<file path="src/rtl/vga_pkg.sv">
// Shared VGA plot definitions: adapter geometry, pixel field widths, arbiter state encoding.
package vga_pkg;

    localparam int X_W      = 8;
    localparam int Y_W      = 7;
    localparam int COLOR_W  = 3;
    localparam int SCREEN_W = 160;
    localparam int SCREEN_H = 120;

    typedef enum logic {
        IDLE  = 1'b0,
        OWNED = 1'b1
    } arb_state_t;

    // idx + 1 wrapped to [0, n-1]; idx is always already below n
    function automatic logic [2:0] wrap_inc(input logic [2:0] idx, input int n);
        logic [3:0] s;
        s = {1'b0, idx} + 4'd1;
        return (s >= 4'(n)) ? 3'd0 : s[2:0];
    endfunction

endpackage

</file>
<file path="src/rtl/vga_plot_arbiter_if.sv">
// Requester-side pixel bus shared by the drawing FSMs and the plot arbiter.
interface vga_plot_arbiter_if
    import vga_pkg::*;
#(
    parameter int N_REQ = 3
);
    logic [N_REQ-1:0]         req;
    logic [N_REQ-1:0]         lock;
    logic [X_W*N_REQ-1:0]     req_x;
    logic [Y_W*N_REQ-1:0]     req_y;
    logic [COLOR_W*N_REQ-1:0] req_color;
    logic [N_REQ-1:0]         gnt;

    modport master (output req, lock, req_x, req_y, req_color, input gnt);
    modport slave  (input req, lock, req_x, req_y, req_color, output gnt);
endinterface

</file>
<file path="src/rtl/rr_pick.sv">
// Combinational round-robin picker: first set request at or above ptr, with wrap.
module rr_pick #(
    parameter int N = 3
) (
    input  logic [N-1:0] req,
    input  logic [2:0]   ptr,
    output logic [N-1:0] win,
    output logic [2:0]   win_idx,
    output logic         any
);
    logic [3:0] idx;

    always_comb begin
        win     = '0;
        win_idx = '0;
        any     = 1'b0;
        idx     = '0;
        for (int off = 0; off < N; off++) begin
            idx = {1'b0, ptr} + 4'(off);
            if (idx >= 4'(N)) idx = idx - 4'(N);
            if (!any && (|(req & (N'(1) << idx)))) begin
                win     = N'(1) << idx;
                win_idx = idx[2:0];
                any     = 1'b1;
            end
        end
    end
endmodule

</file>
<file path="src/rtl/vga_plot_arbiter.sv">
// Round-robin pixel-port arbiter with locked bursts and lock timeout.
// Optional off-screen clipping is enabled by defining VGA_ARB_CLIP_EN.
module vga_plot_arbiter
    import vga_pkg::*;
#(
    parameter int N_REQ        = 3,
    parameter int LOCK_TIMEOUT = 255
) (
    input  logic               clk,
    input  logic               reset,
    vga_plot_arbiter_if.slave  bus,
    output logic [X_W-1:0]     vga_x,
    output logic [Y_W-1:0]     vga_y,
    output logic [COLOR_W-1:0] vga_color,
    output logic               vga_plot,
    output logic [2:0]         owner,
    output logic               owned,
    output logic [15:0]        clip_cnt
);
    arb_state_t         state, state_next;
    logic [2:0]         ptr, ptr_next, owner_next;
    logic [7:0]         idle_cnt, idle_cnt_next;
    logic [8:0]         idle_inc;
    logic [N_REQ-1:0]   pick_win, gnt_c, owner_oh;
    logic [2:0]         pick_idx;
    logic               pick_any, any_gnt, clip;
    logic [X_W-1:0]     sel_x;
    logic [Y_W-1:0]     sel_y;
    logic [COLOR_W-1:0] sel_c;

    rr_pick #(.N(N_REQ)) u_pick (
        .req     (bus.req),
        .ptr     (ptr),
        .win     (pick_win),
        .win_idx (pick_idx),
        .any     (pick_any)
    );

    assign owner_oh = N_REQ'(1) << owner;
    assign idle_inc = {1'b0, idle_cnt} + 9'd1;

    always_comb begin
        state_next    = state;
        ptr_next      = ptr;
        owner_next    = owner;
        idle_cnt_next = idle_cnt;
        gnt_c         = '0;
        case (state)
            IDLE: begin
                if (pick_any) begin
                    gnt_c = pick_win;
                    if (|(bus.lock & pick_win)) begin
                        state_next    = OWNED;
                        owner_next    = pick_idx;
                        idle_cnt_next = '0;
                    end else begin
                        ptr_next = wrap_inc(pick_idx, N_REQ);
                    end
                end
            end
            OWNED: begin
                if (|(bus.req & owner_oh)) begin
                    gnt_c         = owner_oh;
                    idle_cnt_next = '0;
                end
                // Lock release wins over the timeout; the same-cycle grant still stands
                if (!(|(bus.lock & owner_oh))) begin
                    state_next = IDLE;
                    ptr_next   = wrap_inc(owner, N_REQ);
                end else if (!(|(bus.req & owner_oh))) begin
                    if (idle_inc >= 9'(LOCK_TIMEOUT)) begin
                        state_next    = IDLE;
                        ptr_next      = wrap_inc(owner, N_REQ);
                        idle_cnt_next = '0;
                    end else begin
                        idle_cnt_next = idle_inc[7:0];
                    end
                end
            end
            default: state_next = IDLE;
        endcase
    end

    always_ff @(posedge clk) begin
        if (reset) begin
            state    <= IDLE;
            ptr      <= '0;
            owner    <= '0;
            idle_cnt <= '0;
        end else begin
            state    <= state_next;
            ptr      <= ptr_next;
            owner    <= owner_next;
            idle_cnt <= idle_cnt_next;
        end
    end

    assign bus.gnt = gnt_c;
    assign owned   = (state == OWNED);
    assign any_gnt = |gnt_c;

    always_comb begin
        sel_x = '0;
        sel_y = '0;
        sel_c = '0;
        for (int i = 0; i < N_REQ; i++) begin
            if (gnt_c[i]) begin
                sel_x = bus.req_x[X_W*i +: X_W];
                sel_y = bus.req_y[Y_W*i +: Y_W];
                sel_c = bus.req_color[COLOR_W*i +: COLOR_W];
            end
        end
    end

`ifdef VGA_ARB_CLIP_EN
    assign clip = (sel_x >= X_W'(SCREEN_W)) || (sel_y >= Y_W'(SCREEN_H));

    always_ff @(posedge clk) begin
        if (reset)
            clip_cnt <= '0;
        else if (any_gnt && clip && (clip_cnt != 16'hFFFF))
            clip_cnt <= clip_cnt + 16'd1;
    end
`else
    assign clip     = 1'b0;
    assign clip_cnt = '0;
`endif

    always_ff @(posedge clk) begin
        if (reset) begin
            vga_x     <= '0;
            vga_y     <= '0;
            vga_color <= '0;
            vga_plot  <= 1'b0;
        end else begin
            vga_plot <= any_gnt && !clip;
            if (any_gnt && !clip) begin
                vga_x     <= sel_x;
                vga_y     <= sel_y;
                vga_color <= sel_c;
            end
        end
    end
endmodule

</file>
<file path="src/flat_wrapper.sv">
// flat-port wrapper written by rule: the top's interface ports become plain ports
module vga_plot_arbiter_flat import vga_pkg::*;
#(
    parameter int N_REQ        = 3,
    parameter int LOCK_TIMEOUT = 255
)
  (clk, reset, vga_x, vga_y, vga_color, vga_plot, owner, owned, clip_cnt, bus_req, bus_lock, bus_req_x, bus_req_y, bus_req_color, bus_gnt);
  vga_plot_arbiter_if #(.N_REQ(N_REQ)) bus_i ();
  input  logic clk;
  input  logic reset;
  output logic [X_W-1:0] vga_x;
  output logic [Y_W-1:0] vga_y;
  output logic [COLOR_W-1:0] vga_color;
  output logic vga_plot;
  output logic [2:0] owner;
  output logic owned;
  output logic [15:0] clip_cnt;
  input wire logic [$bits(bus_i.req)-1:0] bus_req;
  input wire logic [$bits(bus_i.lock)-1:0] bus_lock;
  input wire logic [$bits(bus_i.req_x)-1:0] bus_req_x;
  input wire logic [$bits(bus_i.req_y)-1:0] bus_req_y;
  input wire logic [$bits(bus_i.req_color)-1:0] bus_req_color;
  output wire logic [$bits(bus_i.gnt)-1:0] bus_gnt;
  assign bus_i.req = bus_req;
  assign bus_i.lock = bus_lock;
  assign bus_i.req_x = bus_req_x;
  assign bus_i.req_y = bus_req_y;
  assign bus_i.req_color = bus_req_color;
  assign bus_gnt = bus_i.gnt;
  vga_plot_arbiter #(.N_REQ(N_REQ), .LOCK_TIMEOUT(LOCK_TIMEOUT)) u_core (.clk(clk), .reset(reset), .bus(bus_i), .vga_x(vga_x), .vga_y(vga_y), .vga_color(vga_color), .vga_plot(vga_plot), .owner(owner), .owned(owned), .clip_cnt(clip_cnt));
endmodule
</file>
<file path="config.mk">
export PLATFORM = asap7
export DESIGN_NAME = vga_plot_arbiter_flat
export DESIGN_NICKNAME = d
export VERILOG_FILES = /design/src/rtl/vga_pkg.sv /design/src/rtl/vga_plot_arbiter_if.sv /design/src/rtl/rr_pick.sv /design/src/rtl/vga_plot_arbiter.sv /design/src/flat_wrapper.sv
export SDC_FILE = /design/constraint.sdc
export NUM_CORES = 1
export LEC_CHECK = 0
export BUFFER_PORTS_ARGS = -buffer_cell BUFx2_ASAP7_75t_R
export CAP_MARGIN = 5
export CORE_MARGIN = 0.5
export CORE_UTILIZATION = 25
export CORNER = WC
export CTS_BUF_LIST = BUFx16f_ASAP7_75t_R
export CTS_CLUSTER_SIZE = 8
export DETAILED_ROUTE_END_ITERATION = 10
export PLACE_DENSITY = 0.49
export RECOVER_POWER = 100
export SLEW_MARGIN = 40
export SYNTH_ARGS = -nofsm -noshare
export SYNTH_HDL_FRONTEND = slang
export SYNTH_SLANG_ARGS = --single-unit
</file>
<file path="constraint.sdc">
# times in ps, capacitances in fF
create_clock -name clk -period 530 [get_ports clk]
set_input_delay 106 -clock clk [delete_from_list [all_inputs] [get_ports clk]]
set_output_delay 106 -clock clk [all_outputs]
set_load 3 [all_outputs]
</file>
==> Word-level counts from Yosys, hierarchy flattened <==
Cells that the tools add are included.
{ "op_classes": {"muxes": 45, "bitwise_logic": 7, "n_lt_le_gt_ge": 6, "eq_ne": 5, "n_shift": 4, "n_addsub": 8, "n_reduce_logical": 14} }
{ "op_table": {"columns": ["cell", "count"], "rows": [
  ["$mux 8", 9],
  ["$mux 3", 18],
  ["$mux 7", 3],
  ["$reduce_or 3->1", 7],
  ["$and 3x3->3", 6],
  ["$ge 4x2->1 const B", 4],
  ["$pmux 8 s2", 1],
  ["$add 3x1->4 const B", 3],
  ["$mux 4", 3],
  ["$pmux 3 s2", 2],
  ["$shl 1x4->3 const A", 3],
  ["$add 8x1->9 const B", 1],
  ["$ge 9x8->1 const B", 1],
  ["$mux 1", 8],
  ["$sub 4x2->4 const B", 2],
  ["$ne 3x3->1 const B", 2],
  ["$add 3x2->4 const B", 1],
  ["$ne 2x1->1 const B", 2],
  ["$reduce_and 4->1", 1],
  ["$sub 3x2->4 const B", 1],
  ["$ge 3x2->1 const B", 1],
  ["$reduce_and 3->1", 1],
  ["$shl 1x3->3 const A", 1],
  ["$logic_and 1x1->1", 2],
  ["other kinds (5)", 6]
]} }
{ "word_totals": {"register_bits": 34} }

==> Longest topological paths before layout <==
Gate-level depths: netlist of run 1.
{ "logic_depth": {"depth_word": 18, "mapped_depth": 9} }

==> Cells and area by module <==
From an unflattened synthesis of run 1, not the netlist that was laid out.
{ "unflattened": {"cells_unflattened": 324, "hier_area_um2": 37.048} }
{ "modules_own_cells": {"columns": ["mod", "seq_area_each_um2", "cells_per_inst", "n_inst", "area_per_inst_um2"], "rows": [
  ["vga_plot_arbiter", 9.623, 300, 1, 34.948],
  ["rr_pick", 0.000, 24, 1, 2.100]
]} }

==> Worst setup path before layout of run 1 <==
OpenSTA, ideal clock, no wires.
{ "synth_path": {"kind": "input -> register", "start": "input port bus_req[0]", "end": "register u_core.vga_color[0]", "t_arrival_ps": 436.2, "path_slack_ps": 65.6, "cell_stages": 9, "required_time_ps": 501.8, "path_cell_list": "BUFx6f -> INVx3 -> AO22x2 -> OA211x2 -> OR4x1 -> BUFx6f -> NOR2x2 -> BUFx6f -> OA21x2"} }
{ "synth_between": {"elab_chain_len": 14} }
{ "synth_rtl": {"columns": ["element", "line_no", "rtl"], "rows": [
  ["start: declaration", "flat_wrapper.sv:18", "input wire logic [$bits(bus_i.req)-1:0] bus_req;"],
  ["$and 3x3->3", "rr_pick.sv:21", "if (!any && (|(req & (N'(1) << idx)))) begin"],
  ["$reduce_or 3->1", "rr_pick.sv:21", null],
  ["$mux 1", "rr_pick.sv:21", null],
  ["$logic_not 1->1", "rr_pick.sv:21", null],
  ["$logic_and 1x1->1", "rr_pick.sv:21", null],
  ["$mux 1", "rr_pick.sv:21", null],
  ["$logic_not 1->1", "rr_pick.sv:21", null],
  ["$logic_and 1x1->1", "rr_pick.sv:21", null],
  ["$mux 3 / $mux 1 (equally long branches)", "rr_pick.sv:21", null],
  ["$mux 3", "vga_plot_arbiter.sv:50", "if (pick_any) begin"],
  ["$pmux 3 s2 (*)", "vga_plot_arbiter.sv:48", "case (state)"],
  ["$mux 3 (3 in series)", "vga_plot_arbiter.sv:107", "if (gnt_c[i]) begin"],
  ["end signal: assignment", "vga_plot_arbiter.sv:140", "vga_color <= sel_c;"],
  ["end: declaration", "vga_plot_arbiter.sv:14", "output logic [COLOR_W-1:0] vga_color,"]
]} }
Every way passes the cells marked *; elsewhere a longest branch is shown, timed or not.
A chain may end at the register's enable or synchronous reset.

==> Worst setup path in the final report of run 1 <==
{ "layout_path": {"start": "register u_core.state, in the netlist u_core.owned", "end": "output port bus_gnt[1]"} }
{ "layout_between": {"elab_chain_len": 2} }
{ "layout_rtl": {"columns": ["element", "line_no", "rtl"], "rows": [
  ["start: declaration", "vga_plot_arbiter.sv:20", "arb_state_t state, state_next;"],
  ["start signal: assignment", "vga_plot_arbiter.sv:91", "state <= state_next;"],
  ["$not 1->1", "vga_plot_arbiter.sv:48", null],
  ["$pmux 3 s2 (*)", "vga_plot_arbiter.sv:48", null],
  ["end: declaration", "flat_wrapper.sv:23", "output wire logic [$bits(bus_i.gnt)-1:0] bus_gnt;"]
]} }
Marks and branches as above.

==> results of run 1 <==
==> placed cells by master (no fill, tap or decap), types with 2 or more instances in the layout <==
| master | instances |
|---|---|
| AND2x2 | 6 |
| AND3x1 | 5 |
| AND4x1 | 4 |
| AO21x1 | 13 |
| AO221x1 | 5 |
| AO222x2 | 18 |
| AOI211x1 | 3 |
| AOI21x1 | 12 |
| AOI221x1 | 3 |
| BUFx16f | 7 |
| BUFx2 | 95 |
| BUFx3 | 5 |
| DFFHQNx1 | 32 |
| INVx1 | 30 |
| INVx3 | 2 |
| NAND2x1 | 11 |
| NOR2x1 | 4 |
| OA211x2 | 3 |
| OA21x2 | 23 |
| OA31x2 | 19 |
| OR2x2 | 12 |
| OR3x1 | 7 |
| OR4x1 | 6 |
| TIELOx1 | 17 |
==> cells by family after synthesis <==
kind of cell / share of synthesized area
XOR/XNOR: 0.00451
flip-flops: 0.262
other: 0.00123
AND/OR/NAND/NOR: 0.152
buffers and inverters: 0.144
AO/OA/AOI/OAI: 0.436
==> path summary, 6_finish.rpt <==
kind | from | to | slack, ps | cells after the start
max | u_core.owned | bus_gnt[1] | 29 | 5
min | reset | u_core.idle_cnt[2] | 96 | 2
max reg2reg | u_core.ptr[1] | u_core.vga_x[2] | 36 | 6
min reg2reg | u_core.idle_cnt[7] | u_core.idle_cnt[7] | 99 | 1
==> area by class of cell <==
| type | instances | area share |
|---|---|---|
| well taps | 88 | 0.0573 |
| flip-flops and latches | 32 | 0.208 |
| clock inverters | 1 | 0.00130 |
| repair buffers | 100 | 0.164 |
| clock buffers | 7 | 0.0501 |
| multi-input cells | 165 | 0.469 |
| tie cells | 17 | 0.0166 |
| inverters | 32 | 0.0326 |
==> layer usage <==
metal	share of wire	up-vias	global-route usage
M7	0	-	0
M6	0	0	0
M5	0.051	0	0.0225
M4	0.083	83	0.0175
M3	0.47	209	0.120
M2	0.40	1538	0.140
M1	-	1130	-
==> power by group <==
part           total (µW)  switching [µW]  internal (µW)
clock                97.8            26.6           71.2
sequential           93.2            6.94           86.2
combinational         182            99.2           82.2
==> per-stage QoR <==
step                setup WS [ps]  power [µW]
floorplan                    65.6         250
global placement             26.6         279
detailed placement           23.2         279
CTS                          33.3         377
global route                 10.9         386
finish                       29.1         373
==> state kept, by name (all words and copies together) (netlist names) <==
name and count:
u_core.idle_cnt 8, u_core.vga_x 8, u_core.vga_y 7, u_core.vga_color 3, u_core.owner 2, u_core.ptr 2
u_core.owned 1, u_core.vga_plot 1
==> worst max-delay path, delay by kind of cell (launching register included) <==
family / cells / cell delay, ps
buf+inv: 2 / 106
flops: 1 / 87
simple gates: 3 / 144
==> results.ini, run 1 <==
[outcome]
status = finished clean

[timing]
skew_ps = 2.53
worst_pin_slew_ps = 210
hold_violations = 0
post-route-min-period_ps = 501
grt_setup_unrepaired = no
setup_viol = 0
fin_crit_sh = 0.945
fmax_mhz = 2000
slew_violations = 0
slew-limit-headroom = 0.343
hold_slack_ps = 96.4
finalSetupTns_ps = 0

[global_route]
groute.usage.overall = 0.0617
grt_pass1_vias = 2807
grt_max_degree = 20
grt_pass1_wl_um = 1290
grt-ovfl-total = 0

[synth]
ys_seq_area_frac = 0.262
ys_seq_elements = 32
syn-cell-area_um2 = 35.6
async_reset_ff_frac = 0
yosysUniqueCellTypes = 37
ys_top_cells_by_area = DFFHQNx1 (26%), OA31x2 (12%), AO222x2 (8.8%)
netlist_instances = 272
syn_area_per_cell_um2 = 0.131
synth_top_area_cell = DFFHQNx1
yosysWarnings = 1
synth_top_area_frac = 0.262
synth_common_cells = DFFHQNx1 (32), BUFx2 (30), INVx1 (28)
synth_flop_cell = DFFHQNx1
yosysMostFrequentCell = DFFHQNx1

[cts]
cts_resized = 0
ctsHoldBuffers = 0
clkLatencyLatePin_ps = 55
numCtsBuffers = 5
clockBufferDepth = 2
cts_tree = done
root_buffer = BUFx16f
postCtsSetupBuffers = 0
htree_levels = 2
clkSinkCount = 32
clkTransAtPathRegs_ps = 14

[cells_and_area]
final_nets = 415
fillCellCount = 678
diodes = 0
finalNonFillerCells = 442
area_delta_synth_final_pct = 25.8
design_area_um2 = 44.8
final_core_util = 0.317
seqCellArea_um2 = 9.33
multi_input_area_um2 = 21.0
drive_gt1_frac = 0.554

[placement]
place_congestion = 0.538
hpwl_um = 643
io_buffers = 86
postPlaceCellArea_um2 = 42.4
dpl.cell_count = 432

[floorplanning]
start_util = 0.252
coreArea_um2 = 141
row_count = 44
pin_count = 104
die_w_um = 12.9
die-area_um2 = 167
die_y_um = 12.9

[setup_path]
path_cells = INVx1, AND3x1, AND2x2, OR2x2, BUFx2
slowest_delay_ps = 87
required_ps = 424
crit_type = reg2out
worstSetupStartpointType = flip-flop
worstSetupEndpointType = output pin
cp_max_fo = 8
cp.arrival_ps = 395
cpMaxStageDelayCell = DFFHQNx1

[pwr]
powerDensity_mw_per_mm2 = 8320
leakagePower_uw = 0.502
peakVddDrop_mv = 2.69

[route]
vias = 2960
m4_length_um = 68
drtAntennaViolNets = 0
wl_um = 824
wl_m2_um = 329
drc = 0
first_iter_violations = 70
first_pass_iters = 4
m3_length_um = 384
wl_per_cell_um = 1.86
avgViaCountPerCell = 6.70

[worst_hold_path]
min_path_type = in2reg

[run]
maxCapViolations = 0

(Power assumes the default switching activity.)
==> inputs of run 2 (changes only) <==
==> constraint.sdc (replaced) <==
# times in ps, capacitances in fF
create_clock -name clk -period 530 [get_ports clk]
set_input_delay 79.5 -clock clk [delete_from_list [all_inputs] [get_ports clk]]
set_output_delay 79.5 -clock clk [all_outputs]
set_load 3 [all_outputs]
==> results.ini, run 2 (synthesized netlist as in run 1, its figures left out) <==
[outcome]
status = finished clean  ; unchanged

[cts]
clkTransAtPathRegs_ps = 15  ; was 14 ps
cts_resized = 0  ; unchanged
postCtsSetupBuffers = 0  ; unchanged
numCtsBuffers = 5  ; unchanged
clkSinkCount = 32  ; unchanged
ctsHoldBuffers = 0  ; unchanged
clkLatencyLatePin_ps = 55  ; about the same
clockBufferDepth = 2  ; unchanged
cts_tree = done  ; unchanged
htree_levels = 2  ; unchanged
root_buffer = BUFx16f  ; unchanged

[global_route]
groute.usage.overall = 0.0603  ; was 0.0617
grt_pass1_wl_um = 1260  ; was 1290 µm
grt_pass1_vias = 2817  ; was 2807
grt-ovfl-total = 0  ; unchanged
grt_max_degree = 23  ; was 20

[floorplanning]
die_y_um = 12.9  ; unchanged
row_count = 44  ; unchanged
pin_count = 104  ; unchanged
coreArea_um2 = 141  ; unchanged
start_util = 0.252  ; unchanged
die_w_um = 12.9  ; unchanged
die-area_um2 = 167  ; unchanged

[route]
m3_length_um = 384  ; unchanged
drc = 0  ; unchanged
wl_m2_um = 319  ; was 329 µm
drtAntennaViolNets = 0  ; unchanged
avgViaCountPerCell = 6.69  ; was 6.70
m4_length_um = 67  ; was 68 µm
wl_um = 822  ; was 824 µm
first_pass_iters = 2  ; was 4
wl_per_cell_um = 1.89  ; was 1.86 µm
vias = 2916  ; was 2960
first_iter_violations = 56  ; was 70

[pwr]
powerDensity_mw_per_mm2 = 7980  ; was 8320 mW/mm²
peakVddDrop_mv = 2.13  ; was 2.69 mV
leakagePower_uw = 0.484  ; was 0.502 µW

[cells_and_area]
layout_common_cells = BUFx2 (91), DFFHQNx1 (32), INVx1 (29), OA21x2 (23), OA31x2 (19)  ; was BUFx2 (95), DFFHQNx1 (32), INVx1 (30), OA21x2 (23), OA31x2 (19)
layout_commonest_cell = BUFx2  ; unchanged
drive_gt1_frac = 0.549  ; was 0.554
multi_input_area_um2 = 21.0  ; unchanged
reg_top3 = u_core.idle_cnt (8), u_core.vga_x (8), u_core.vga_y (7)  ; unchanged
diodes = 0  ; unchanged
fillCellCount = 659  ; was 678
finalNonFillerCells = 436  ; was 442
final_nets = 409  ; was 415
area_delta_synth_final_pct = 23.4  ; was 25.8%
seqCellArea_um2 = 9.33  ; unchanged

[setup_path]
worstSetupStartpointType = flip-flop  ; unchanged
cp_max_fo = 19  ; was 8
crit_type = reg2out  ; unchanged
cp.arrival_ps = 422  ; was 395 ps
worstSetupEndpointType = output pin  ; unchanged
required_ps = 451  ; was 424 ps

[timing]
post-route-min-period_ps = 501  ; about the same
hold_violations = 0  ; unchanged
grt_setup_unrepaired = no  ; unchanged
finalSetupTns_ps = 0  ; unchanged
fin_crit_sh = 0.946  ; was 0.945
slew-limit-headroom = 0.339  ; was 0.343
setup_viol = 0  ; unchanged
fmax_mhz = 1990  ; was 2000 MHz
skew_ps = 2.83  ; was 2.53 ps
slew_violations = 0  ; unchanged
worst_pin_slew_ps = 212  ; was 210 ps

[placement]
hpwl_um = 626  ; was 643 µm
io_buffers = 86  ; unchanged
place_congestion = 0.535  ; was 0.538
dpl.cell_count = 428  ; was 432

[run]
maxCapViolations = 0  ; unchanged

[worst_hold_path]
min_path_type = in2reg  ; unchanged

==> run 2: changes by cell type in the layout (fill, tap and decap cells not counted) <==
cell | before | now
BUFx16f | 7 | 5
BUFx2 | 95 | 91
BUFx3 | 5 | 2
BUFx6f | 0 | 1
INVx1 | 30 | 29
INVx2 | 1 | 2
INVx3 | 2 | 4
==> run 2: through the flow <==
step	hold WS, ps	power (µW)	cell area (µm²)	util	worst slack (ps)
after global routing	75.8	363	43.9	0.311	13.9
after floorplan	89.4	250	36.3	-	84.1
after global placement	94.4	277	42.2	0.299	50.1
after CTS	72.6	354	44.0	0.312	29.4
after detailed placement	96.1	276	42.2	0.299	49.8
final	72.4	350	43.9	0.311	28.7
==> run 2: cell type report <==
class,instances,share of cell area
Clock buffer,5,0.0365
Clock inverter,3,0.00399
Inverter,32,0.0342
Multi-Input combinational cell,165,0.479
Sequential cell,32,0.213
Tap cell,88,0.0585
Tie cell,17,0.0169
Timing Repair Buffer,94,0.158
==> run 2: worst paths after layout <==
| check | slack, ps | from | to | depth (start not counted) |
|---|---|---|---|---|
| setup / recovery | 29 | u_core.ptr[0] | bus_gnt[2] | 5 |
| setup reg to reg | 35 | u_core.ptr[0] | u_core.vga_color[2] | 6 |
| hold reg to reg | 98 | u_core.idle_cnt[7] | u_core.idle_cnt[7] | 1 |
| hold / removal | 72 | reset | u_core.idle_cnt[2] | 2 |
==> run 2: power by group <==
group          switching, µW  internal [µW]
Clock                   24.9           52.0
Combinational           98.5           81.3
Sequential              7.05           86.2
Total                    130            219
==> run 2: layer usage <==
| layer | share of wire | vias to the layer above | GRT usage |
|---|---|---|---|
| M1 | - | 1118 | - |
| M2 | 0.39 | 1514 | 0.131 |
| M3 | 0.47 | 202 | 0.119 |
| M4 | 0.082 | 82 | 0.0177 |
| M5 | 0.060 | 0 | 0.0256 |
| M6 | 0 | 0 | 0 |
| M7 | 0 | - | 0 |
==> run 2: critical path, cell delays in order (launching register included) <==
cell and delay (ps):
DFFHQNx1 81, BUFx3 52, AO22x2 49, OA211x2 50, OR2x2 72, BUFx2 58
==> inputs of run 3 (changes only) <==
CELL_PAD_IN_SITES_DETAIL_PLACEMENT = 0   (was unset)
CELL_PAD_IN_SITES_GLOBAL_PLACEMENT = 2   (was unset)
PLACE_DENSITY = 0.71   (was 0.49)
clock period = 540 ps   (was 530 ps; I/O delays follow)
==> results.ini, run 3 (synthesized netlist as in run 1, its figures left out) <==
[cts]
clockBufferDepth = 2  ; unchanged
numCtsBuffers = 5  ; unchanged
clkTransAtPathRegs_ps = 14  ; was 15 ps
htree_levels = 2  ; unchanged
cts_resized = 0  ; unchanged
postCtsSetupBuffers = 0  ; unchanged
root_buffer = BUFx16f  ; unchanged
ctsHoldBuffers = 0  ; unchanged
clkLatencyLatePin_ps = 54  ; was 55 ps
cts_tree = done  ; unchanged
clkSinkCount = 32  ; unchanged

[floorplanning]
die_w_um = 12.9  ; unchanged
coreArea_um2 = 141  ; unchanged
start_util = 0.252  ; unchanged
pin_count = 104  ; unchanged
row_count = 44  ; unchanged
die_y_um = 12.9  ; unchanged
die-area_um2 = 167  ; unchanged

[global_route]
grt_max_degree = 25  ; was 23
groute.usage.overall = 0.0574  ; was 0.0603
grt_pass1_wl_um = 1210  ; was 1260 µm
grt_pass1_vias = 2577  ; was 2817
grt-ovfl-total = 0  ; unchanged

[route]
wl_m2_um = 341  ; was 319 µm
drtAntennaViolNets = 0  ; unchanged
first_pass_iters = 3  ; was 2
first_iter_violations = 78  ; was 56
drc = 0  ; unchanged
m3_length_um = 363  ; was 384 µm
vias = 2847  ; was 2916
top_layer = M5  ; unchanged
m4_length_um = 65  ; was 67 µm
wl_per_cell_um = 1.86  ; was 1.89 µm
wl_um = 811  ; was 822 µm
avgViaCountPerCell = 6.51  ; was 6.69

[cells_and_area]
drive_gt1_frac = 0.542  ; was 0.549
layout_commonest_cell = BUFx2  ; unchanged
layout_common_cells = BUFx2 (92), DFFHQNx1 (32), INVx1 (31), OA21x2 (23), OA31x2 (19)  ; was BUFx2 (91), DFFHQNx1 (32), INVx1 (29), OA21x2 (23), OA31x2 (19)
area_delta_synth_final_pct = 23.3  ; was 23.4%
final_nets = 410  ; was 409
reg_top3 = u_core.idle_cnt (8), u_core.vga_x (8), u_core.vga_y (7)  ; unchanged
diodes = 0  ; unchanged

[pwr]
p_clk_frac = 0.216  ; was 0.220
powerDensity_mw_per_mm2 = 7810  ; was 7980 mW/mm²
p_comb_frac = 0.519  ; was 0.514
switchingPower_uw = 127  ; was 130 µW
internal-power_uw = 215  ; was 219 µW
p_sw_frac = 0.370  ; was 0.372
leakagePower_uw = 0.482  ; was 0.484 µW
peakVddDrop_mv = 1.71  ; was 2.13 mV
seqPwrFrac = 0.265  ; was 0.266

[timing]
hold_violations = 0  ; unchanged
grt_setup_unrepaired = no  ; unchanged
worst_pin_slew_ps = 201  ; was 212 ps
skew_ps = 2.78  ; was 2.83 ps
fin_crit_sh = 0.931
slew_violations = 0  ; unchanged
post-route-min-period_ps = 503
slew-limit-headroom = 0.373  ; was 0.339
setup_viol = 0  ; unchanged
fmax_mhz = 1990
hold_slack_ps = 73.0  ; was 72.4 ps
finalSetupTns_ps = 0  ; unchanged

[outcome]
status = finished clean  ; unchanged

[setup_path]
crit_start = u_core.ptr[1]  ; was u_core.ptr[0]
cp_max_fo = 19  ; unchanged
cp.arrival_ps = 422  ; about the same
worstSetupStartpointType = flip-flop  ; unchanged
worstSetupEndpointType = output pin  ; unchanged
crit_type = reg2out  ; unchanged
worstReg2RegStart = u_core.ptr[1]  ; was u_core.ptr[0]
required_ps = 459  ; was 451 ps

[placement]
place_congestion = 0.570  ; was 0.535
io_buffers = 86  ; unchanged
hpwl_um = 629  ; was 626 µm

[worst_hold_path]
worstHoldStart = reset  ; unchanged
min_path_type = in2reg  ; unchanged

[run]
maxCapViolations = 0  ; unchanged

-- run 3: cell count changes in the layout (fill, tap and decap cells not counted), sizes merged --
cell / change
BUF: +1
-- run 3: layout make-up --
type / count / area, µm²
clock buffers: 5 / 1.60
multi-input cells: 165 / 21.0
well taps: 88 / 2.57
repair buffers: 95 / 7.00
inverters: 32 / 1.47
tie cells: 17 / 0.744
fillers: 667 / 97.3
flip-flops and latches: 32 / 9.33
clock inverters: 3 / 0.146
-- run 3: worst paths after layout --
path	depth (start not counted)	end	slack [ps]
min	2	u_core.idle_cnt[6]	73
max	5	bus_gnt[2]	37
max reg2reg	6	u_core.vga_color[0]	41
min reg2reg	1	u_core.idle_cnt[7]	96
-- run 3: power groups by stage --
stage / combinational [µW] / clock [µW] / sequential (µW)
floorplan: 154 / 0 / 91.4
global placement: 181 / 0 / 92.6
detailed placement: 180 / 0 / 92.5
CTS: 180 / 75.1 / 91.3
global route: 187 / 77.3 / 91.5
finish: 178 / 74.0 / 90.8
-- run 3: stage by stage --
stage,total power [µW],instances,cell area [µm²],worst slack (ps),utilization
finish,343,437,43.9,37.1,0.311
global route,356,437,43.9,16.5,0.311
CTS,347,437,44.0,40.4,0.312
detailed placement,272,429,42.3,58.3,0.299
global placement,273,429,42.2,58.0,0.299
floorplan,246,288,36.3,94.1,-
-- run 3: metal layers --
metal / global-route usage / vias to the layer above
M1: - / 1120
M2: 0.136 / 1501
M3: 0.108 / 162
M4: 0.0177 / 64
M5: 0.0182 / 0
M6: 0 / 0
M7: 0 / -
-- run 3: critical path, stage by stage (launching register included) --
cell	delay [ps]
DFFHQNx1	99
INVx3	32
AO22x1	48
OA211x2	52
OR2x2	75
BUFx2	59
